**config.mk**
```make
export PLATFORM = ihp-sg13g2
export DESIGN_NAME = oh_sequencer_flat
export DESIGN_NICKNAME = d
export VERILOG_FILES = /design/src/rtl/oh_sequencer_pkg.sv /design/src/rtl/oh_sequencer_if.sv /design/src/rtl/oh_sequencer_pos_decoder.sv /design/src/rtl/oh_sequencer.sv /design/src/flat_wrapper.sv
export SDC_FILE = /design/constraint.sdc
export NUM_CORES = 1
export LEC_CHECK = 0
export BUFFER_PORTS_ARGS = -buffer_cell sg13g2_buf_2
export CELL_PAD_IN_SITES_DETAIL_PLACEMENT = 1
export CELL_PAD_IN_SITES_GLOBAL_PLACEMENT = 1
export CORE_AREA = 25 25 88 91
export DETAILED_ROUTE_END_ITERATION = 12
export DIE_AREA = 0 0 113 116
export PLACE_DENSITY = 0.73
export REMOVE_ABC_BUFFERS = 1
export SKIP_CTS_REPAIR_TIMING = 1
export SLEW_MARGIN = 5
export SYNTH_ARGS = -nofsm -noshare
export SYNTH_HDL_FRONTEND = slang
export SYNTH_SLANG_ARGS = --single-unit
```
**constraint.sdc**
```tcl
create_clock -name clk -period 1.45 [get_ports clk]
set_clock_uncertainty 0.05 [all_clocks]
set_input_delay 0.0725 -clock clk [delete_from_list [all_inputs] [get_ports clk]]
set_output_delay 0.0725 -clock clk [all_outputs]
set_load 0.05 [all_outputs]
```
**src/rtl/oh_sequencer_pkg.sv**
```systemverilog
// Shared definitions for the positional sequencer: control encodings and
// the index-stepping rule used by both the sequencer and its models.
package oh_sequencer_pkg;

    localparam logic MODE_ONEHOT = 1'b0;
    localparam logic MODE_THERM  = 1'b1;

    localparam logic DIR_UP   = 1'b0;
    localparam logic DIR_DOWN = 1'b1;

    // Next index after one step. Arithmetic is against pos (the number of
    // positions), not the power of two the index width could reach.
    function automatic int seq_next_index(
        input int   idx,
        input logic dir,
        input int   pos,
        input bit   wrap_en
    );
        int result;
        result = idx;
        if (dir == DIR_UP) begin
            if (idx >= pos - 1) begin
                result = wrap_en ? 0 : pos - 1;
            end else begin
                result = idx + 1;
            end
        end else begin
            if (idx <= 0) begin
                result = wrap_en ? pos - 1 : 0;
            end else begin
                result = idx - 1;
            end
        end
        return result;
    endfunction

    // True when a step in direction dir would cross an end of the range,
    // whether that end wraps or saturates.
    function automatic bit seq_at_boundary(
        input int   idx,
        input logic dir,
        input int   pos
    );
        bit hit;
        if (dir == DIR_UP) begin
            hit = (idx >= pos - 1);
        end else begin
            hit = (idx <= 0);
        end
        return hit;
    endfunction

endpackage

```
**src/rtl/oh_sequencer_if.sv**
```systemverilog
// Control and result bundle of the positional sequencer. The master side
// issues load/step/mode controls; the slave side returns the registered
// index, decoded vector and event pulses.
interface oh_sequencer_if #(
    parameter int N   = 3,
    parameter int POS = 2 ** N
) ();

    logic           load;
    logic [N-1:0]   load_idx;
    logic           step;
    logic           dir;
    logic           mode;
    logic [N-1:0]   index;
    logic [POS-1:0] positional;
    logic           wrap;
    logic           err;

    modport master (
        output load,
        output load_idx,
        output step,
        output dir,
        output mode,
        input  index,
        input  positional,
        input  wrap,
        input  err
    );

    modport slave (
        input  load,
        input  load_idx,
        input  step,
        input  dir,
        input  mode,
        output index,
        output positional,
        output wrap,
        output err
    );

endinterface

```
**src/rtl/oh_sequencer_pos_decoder.sv**
```systemverilog
// Combinational binary-to-positional decoder. In one-hot mode exactly the
// bit at index is set; in thermometer mode every bit at or below index is set.
module pos_decoder
    import oh_sequencer_pkg::*;
#(
    parameter int N   = 3,
    parameter int POS = 2 ** N
) (
    input  logic [N-1:0]   index,
    input  logic           mode,
    output logic [POS-1:0] positional
);

    // One comparator per output position; positions beyond POS-1 do not exist,
    // so an index that could exceed them never has to be handled here.
    generate
        for (genvar gi = 0; gi < POS; gi++) begin : g_bit
            assign positional[gi] = (mode == MODE_THERM) ? (index >= N'(gi))
                                                         : (index == N'(gi));
        end
    endgenerate

endmodule

```
**src/rtl/oh_sequencer.sv**
```systemverilog
// Registered position sequencer: holds an index that is loaded or stepped
// (wrapping or saturating at the ends of a possibly non-power-of-2 range),
// and presents it alongside its registered one-hot or thermometer decode.
// Wrap/saturation and rejected-load events are flagged as one-cycle pulses.
module oh_sequencer
    import oh_sequencer_pkg::*;
#(
    parameter int N    = 3,
    parameter int POS  = 2 ** N,
    parameter int WRAP = 1
) (
    input  logic          clk,
    input  logic          rst_n,
    oh_sequencer_if.slave bus
);

    logic [N-1:0]   index_reg;
    logic [N-1:0]   index_next;
    logic [POS-1:0] positional_reg;
    logic [POS-1:0] positional_next;
    logic           wrap_reg;
    logic           wrap_next;
    logic           err_reg;
    logic           err_next;
    logic           load_legal;

    // A load is only accepted when it names an existing position.
    assign load_legal = (int'(bus.load_idx) < POS);

    // Next index and event pulses; load has priority over step, and an
    // illegal load holds the index rather than falling through to step.
    always_comb begin
        index_next = index_reg;
        wrap_next  = 1'b0;
        err_next   = 1'b0;
        if (bus.load) begin
            if (load_legal) begin
                index_next = bus.load_idx;
            end else begin
                err_next = 1'b1;
            end
        end else if (bus.step) begin
            index_next = N'(seq_next_index(int'(index_reg), bus.dir, POS, WRAP != 0));
            wrap_next  = seq_at_boundary(int'(index_reg), bus.dir, POS);
        end
    end

    // Decode from the next index so the registered vector always matches the
    // registered index; a mode change alone re-decodes on the next edge.
    pos_decoder #(
        .N   (N),
        .POS (POS)
    ) u_decoder (
        .index      (index_next),
        .mode       (bus.mode),
        .positional (positional_next)
    );

    // Output register; reset discards any load or step in the same cycle.
    always_ff @(posedge clk) begin
        if (!rst_n) begin
            index_reg      <= '0;
            positional_reg <= POS'(1);
            wrap_reg       <= 1'b0;
            err_reg        <= 1'b0;
        end else begin
            index_reg      <= index_next;
            positional_reg <= positional_next;
            wrap_reg       <= wrap_next;
            err_reg        <= err_next;
        end
    end

    assign bus.index      = index_reg;
    assign bus.positional = positional_reg;
    assign bus.wrap       = wrap_reg;
    assign bus.err        = err_reg;

endmodule

```
**src/flat_wrapper.sv**
```systemverilog
// flat-port wrapper written by rule: the top's interface ports become plain ports
module oh_sequencer_flat import oh_sequencer_pkg::*;
#(
    parameter int N    = 3,
    parameter int POS  = 2 ** N,
    parameter int WRAP = 1
)
  (clk, rst_n, bus_load, bus_load_idx, bus_step, bus_dir, bus_mode, bus_index, bus_positional, bus_wrap, bus_err);
  oh_sequencer_if #(.N(N), .POS(POS)) bus_i ();
  input  logic clk;
  input  logic rst_n;
  input wire logic [$bits(bus_i.load)-1:0] bus_load;
  input wire logic [$bits(bus_i.load_idx)-1:0] bus_load_idx;
  input wire logic [$bits(bus_i.step)-1:0] bus_step;
  input wire logic [$bits(bus_i.dir)-1:0] bus_dir;
  input wire logic [$bits(bus_i.mode)-1:0] bus_mode;
  output wire logic [$bits(bus_i.index)-1:0] bus_index;
  output wire logic [$bits(bus_i.positional)-1:0] bus_positional;
  output wire logic [$bits(bus_i.wrap)-1:0] bus_wrap;
  output wire logic [$bits(bus_i.err)-1:0] bus_err;
  assign bus_i.load = bus_load;
  assign bus_i.load_idx = bus_load_idx;
  assign bus_i.step = bus_step;
  assign bus_i.dir = bus_dir;
  assign bus_i.mode = bus_mode;
  assign bus_index = bus_i.index;
  assign bus_positional = bus_i.positional;
  assign bus_wrap = bus_i.wrap;
  assign bus_err = bus_i.err;
  oh_sequencer #(.N(N), .POS(POS), .WRAP(WRAP)) u_core (.clk(clk), .rst_n(rst_n), .bus(bus_i));
endmodule
```
==> flow_summary.json, run 1 <==
{
  "outcome": "complete, no violations",
  "drv_fanout": 0,
  "tap_cells": 0,
  "final_cell_mix": "buf_2 (23), dfrbpq_1 (12), tiehi (12)",
  "synth.area.top_cells": "dfrbpq_1 (48%), nor2_1 (6.5%), and2_1 (4.4%)",
  "core_sq_um": 4010,
  "gp_congestion": 0.507,
  "synth_comb_area_leader": "simple AND/OR/NAND/NOR gates",
  "min_from": "rst_n",
  "critical_path_arrival_ns": 1.26,
  "drtIter0Drc": 31,
  "hpwlAfterDp_mm": 2.22,
  "path_clk_slew_ns": 0.07,
  "synth-xor-area-share": 0.0353,
  "fill_cells": 316,
  "synth_cell_types": 24,
  "grt_setup_unrepaired": "false",
  "grt_start_max_net_pins": 9,
  "setup_violations": 0,
  "wl_metal3_mm": 1.20,
  "dp_slack_ns": 0.207,
  "hold_viol": 0,
  "cp-start-kind": "register",
  "die_area_sq_um": 13100,
  "synthMuxAreaShare": 0.0603,
  "powerDensity_nw_per_um2": 484,
  "hold_path_class": "in2reg",
  "die_h_um": 116,
  "routedWlPerCell_um": 22.7,
  "synth_seq_cells": 12,
  "multi_input_area_sq_um": 582,
  "totalWireLength_mm": 2.57,
  "ctsHtreeMaxLevel": 1,
  "syn_area_sq_um": 1230,
  "setup_ws_ns": 0.189,
  "largest_register_ffs": 8,
  "cts_buffer_depth": 2,
  "postRouteAntennaNets": 0,
  "start_util": 0.308,
  "cts_tree": "done",
  "rows": 17,
  "fin_crit_sh": 0.869,
  "finalSetupTns_ns": 0,
  "dr.pass1.iters": 2,
  "antenna_found_initial": 0,
  "synth_top_area_share": 0.477,
  "dr_wl_metal4_um": 23,
  "worst_slew_pin_slew_ns": 0.294,
  "diodes": 0,
  "syn_area_per_cell_sq_um": 15.4,
  "critPathRequiredTime_ns": 1.45,
  "root_buffer": "buf_2",
  "ios": 22,
  "grt-ovfl-total": 0,
  "grt_pass1_vias": 653,
  "dpl.cell_count": 110,
  "cts_buffers": 3,
  "yosys_warnings": 1,
  "cts.sinks": 12,
  "fmax_ghz": 0.793,
  "stdcell_count": 113,
  "post-synth-top-area-cell": "dfrbpq_1",
  "p_leak_nw": 148,
  "top_layer": "Metal4",
  "reg2reg_from": "u_core.bus.index[0]$_SDFF_PN0_",
  "rr_worst_depth": 5,
  "maxCapViolCount": 0,
  "grt_pass1_wl_mm": 4.14,
  "clk_latency_ns": 0.17,
  "slew_headroom": 0.883,
  "yosys.area_share.simple": 0.306,
  "layout.nets": 124,
  "areaGrowthSynthToFinish_pct": 22.6,
  "hold_end": "u_core.bus.positional[2]$_SDFF_PN0_",
  "worst_hold_slack_ns": 0.0354,
  "regArea_sq_um": 588,
  "synth-seq-area-share": 0.477,
  "reg2reg_slack_ns": 0.19,
  "slew_violations": 0,
  "drc_errors": 0,
  "max-vdd-ir-drop_mv": 3.17,
  "wl_metal2_mm": 1.35,
  "grtUsageTotal": 0.0290,
  "drive_gt1_frac": 0.221,
  "portBuffers": 20,
  "die_w_um": 113,
  "path_class": "reg2reg",
  "crit_fanout": 8,
  "whs_path_depth": 2,
  "ys.flop_type": "dfrbpq_1",
  "finalCriticalPeriod_ns": 1.26,
  "reg2reg_to": "u_core.bus.positional[5]$_SDFF_PN0_",
  "mostFrequentLayoutCell": "buf_2",
  "vias": 586,
  "end_kind": "register",
  "viasPerCell": 5.19,
  "synth_compound_area_frac": 0.0705,
  "netlist_instances": 80
}
==> final cells by class <==
| class | instances | area share |
|---|---|---|
| tie | 13 | 0.0624 |
| timing repair buffer | 21 | 0.125 |
| multi-input combinational | 58 | 0.385 |
| clock buffer | 3 | 0.0180 |
| sequential | 12 | 0.388 |
| inverter | 6 | 0.0216 |
==> cell families (layout without fill, tap and decap cells) <==
kind of cell / Yosys count / in the layout
other: 2 / 13
muxes: 4 / 4
AOI/OAI and AO/OA: 9 / 9
DFF: 12 / 12
buffers and inverters: 8 / 30
and+or+nand+nor: 42 / 42
xor gates and xnor gates: 3 / 3
==> power by group <==
part	total, W	internal (W)	switching (W)
registers	0.000480	0.000470	0.00000964
logic	0.000149	0.0000538	0.0000952
clock network	0.000104	0.0000414	0.0000629
total	0.000733	0.000565	0.000168
==> cell usage after synthesis (all sizes together) (3+ instances only) <==
master	count
dfrbpq	12
nor2	11
nand2	5
and3	3
mux2	4
nor3	5
a21oi	3
o21ai	3
and2	6
a22oi	3
inv	6
nor2b	5
==> worst max-delay path: stages, from the launching register on <==
cell and delay [ns]:
dfrbpq_1 0.27, xor2_1 0.18, nor3_1 0.07, nor4_2 0.27, mux2_2 0.24, nor2_1 0.05
==> metrics by stage <==
step	instance area, sq um	utilization	power [W]
finish	1510	0.377	0.000733
global route	1510	0.377	0.000771
CTS	1510	0.377	0.000739
detailed placement	1490	0.371	0.000638
global placement	1490	0.371	0.000635
floorplan	1300	-	0.000590
==> how the worst max path moves through the flow <==
stage / startpoint / endpoint / slack [ns] / cells past startpoint
after floorplan: u_core.bus.index[0]$_SDFF_PN0_ / u_core.bus.positional[5]$_SDFF_PN0_ / 0.15 / 5
after global placement: u_core.bus.index[0]$_SDFF_PN0_ / u_core.bus.positional[5]$_SDFF_PN0_ / 0.27 / 5
after detailed placement: u_core.bus.index[0]$_SDFF_PN0_ / u_core.bus.positional[5]$_SDFF_PN0_ / 0.21 / 5
after CTS: u_core.bus.index[0]$_SDFF_PN0_ / u_core.bus.positional[5]$_SDFF_PN0_ / 0.19 / 5
after global routing: u_core.bus.index[0]$_SDFF_PN0_ / u_core.bus.positional[4]$_SDFF_PN0_ / 0.07 / 5
final: u_core.bus.index[0]$_SDFF_PN0_ / u_core.bus.positional[5]$_SDFF_PN0_ / 0.19 / 5
==> per-layer routing <==
metal	global-route usage	vias up
Metal1	-	326
Metal4	0	0
Metal5	0	-
Metal3	0.0493	4
Metal2	0.0682	256
Power figures use the tool's default switching activity.
==> inputs of run 2 (changes only) <==
GPL_TIMING_DRIVEN = 0   (was default)
RECOVER_POWER = 25   (was default)
==> flow_summary.json, run 2 (synthesis gave the netlist of run 1 again) <==
{
  "critical_path_arrival_ns": 1.24,
  "max-vdd-ir-drop_mv": 1.79,
  "finalSetupTns_ns": 0,
  "setup_violations": 0,
  "path_class": "reg2reg",
  "drv_fanout": 0,
  "rr_worst_depth": 6,
  "worst_slew_pin_slew_ns": 0.229,
  "critPathRequiredTime_ns": 1.45,
  "die_w_um": 113,
  "whs_path_depth": 2,
  "wl_metal2_mm": 1.44,
  "rows": 17,
  "layout.nets": 128,
  "maxCapViolCount": 0,
  "drtIter0Drc": 55,
  "powerDensity_nw_per_um2": 480,
  "drc_errors": 0,
  "cts_tree": "done",
  "grtUsageTotal": 0.0293,
  "fill_cells": 311,
  "setup_ws_ns": 0.211,
  "grt_pass1_vias": 647,
  "routedWlPerCell_um": 22.5,
  "reg2reg_to": "u_core.bus.positional[5]$_SDFF_PN0_",
  "p_leak_nw": 147,
  "diodes": 0,
  "portBuffers": 20,
  "grt_setup_unrepaired": "false",
  "final_cell_mix": "buf_2 (18), dfrbpq_1 (12), tiehi (12)",
  "cp-start-kind": "register",
  "tap_cells": 0,
  "postRouteAntennaNets": 0,
  "dr.pass1.iters": 4,
  "totalWireLength_mm": 2.63,
  "clk_latency_ns": 0.17,
  "fmax_ghz": 0.807,
  "finalCriticalPeriod_ns": 1.24,
  "areaGrowthSynthToFinish_pct": 24.3,
  "end_kind": "register",
  "cts.sinks": 12,
  "die_h_um": 116,
  "grt_start_max_net_pins": 9,
  "root_buffer": "buf_2",
  "dp_slack_ns": 0.122,
  "hold_end": "u_core.bus.positional[2]$_SDFF_PN0_",
  "largest_register_ffs": 8,
  "drive_gt1_frac": 0.171,
  "ctsHtreeMaxLevel": 1,
  "reg2reg_from": "u_core.bus.index[0]$_SDFF_PN0_",
  "antenna_found_initial": 0,
  "viasPerCell": 5.21,
  "mostFrequentLayoutCell": "buf_2",
  "min_from": "rst_n",
  "slew_headroom": 0.909,
  "die_area_sq_um": 13100,
  "start_util": 0.308,
  "vias": 610,
  "path_clk_slew_ns": 0.07,
  "ios": 22,
  "hold_viol": 0,
  "fin_crit_sh": 0.854,
  "core_sq_um": 4010,
  "cts_buffer_depth": 2,
  "grt-ovfl-total": 0,
  "slew_violations": 0,
  "gp_congestion": 0.508,
  "reg2reg_slack_ns": 0.21,
  "crit_fanout": 8,
  "grt_pass1_wl_mm": 4.20,
  "wl_metal3_mm": 1.16,
  "hold_path_class": "in2reg",
  "dr_wl_metal4_um": 30,
  "outcome": "complete, no violations",
  "cts_buffers": 3,
  "top_layer": "Metal4",
  "hpwlAfterDp_mm": 2.24
}
[run 2: changes by cell type in the layout (fill, tap and decap cells not counted), sizes merged]
| cell | before | now |
|---|---|---|
| buf | 24 | 28 |
[run 2: area by class of cell]
type                       count  area [sq um]  area share
timing repair buffer          25           209       0.136
sequential                    12           588       0.383
inverter                       6          32.7      0.0213
multi-input combinational     58           582       0.380
tie                           13          94.3      0.0615
clock buffer                   3          27.2      0.0178
[run 2: worst max path at each step]
stage                                   startpoint                                  end  depth (start not counted)
floorplan           u_core.bus.index[0]$_SDFF_PN0_  u_core.bus.positional[5]$_SDFF_PN0_                          5
global placement    u_core.bus.index[0]$_SDFF_PN0_  u_core.bus.positional[5]$_SDFF_PN0_                          5
detailed placement  u_core.bus.index[0]$_SDFF_PN0_  u_core.bus.positional[5]$_SDFF_PN0_                          5
CTS                 u_core.bus.index[0]$_SDFF_PN0_  u_core.bus.positional[5]$_SDFF_PN0_                          5
global route        u_core.bus.index[0]$_SDFF_PN0_  u_core.bus.positional[5]$_SDFF_PN0_                          6
finish              u_core.bus.index[0]$_SDFF_PN0_  u_core.bus.positional[5]$_SDFF_PN0_                          6
[run 2: layer usage]
layer	GRT usage	up-vias
Metal1	-	335
Metal2	0.0724	267
Metal3	0.0470	8
Metal4	0	0
Metal5	0	-
[run 2: through the flow]
step                hold slack (ns)  area, sq um  instances  total power, W  utilization
floorplan                    0.0839         1300         89        0.000590            -
global placement              0.210         1480        109        0.000634        0.369
detailed placement            0.212         1490        111        0.000640        0.372
CTS                          0.0333         1520        114        0.000739        0.379
global route                 0.0305         1530        117        0.000767        0.382
finish                       0.0370         1530        117        0.000735        0.382
[run 2: report_power, final]
| group | total (W) | switching (W) | internal (W) |
|---|---|---|---|
| Clock | 0.000104 | 0.0000624 | 0.0000414 |
| Combinational | 0.000151 | 0.0000960 | 0.0000547 |
| Sequential | 0.000481 | 0.0000107 | 0.000470 |
| Total | 0.000735 | 0.000169 | 0.000566 |
[run 2: worst max-delay path: stages, from the launching register on]
cell and delay, ns:
dfrbpq_1 0.29, xor2_1 0.19, nor3_1 0.08, nor4_2 0.14, buf_2 0.14, mux2_2 0.19, nor2_1 0.05
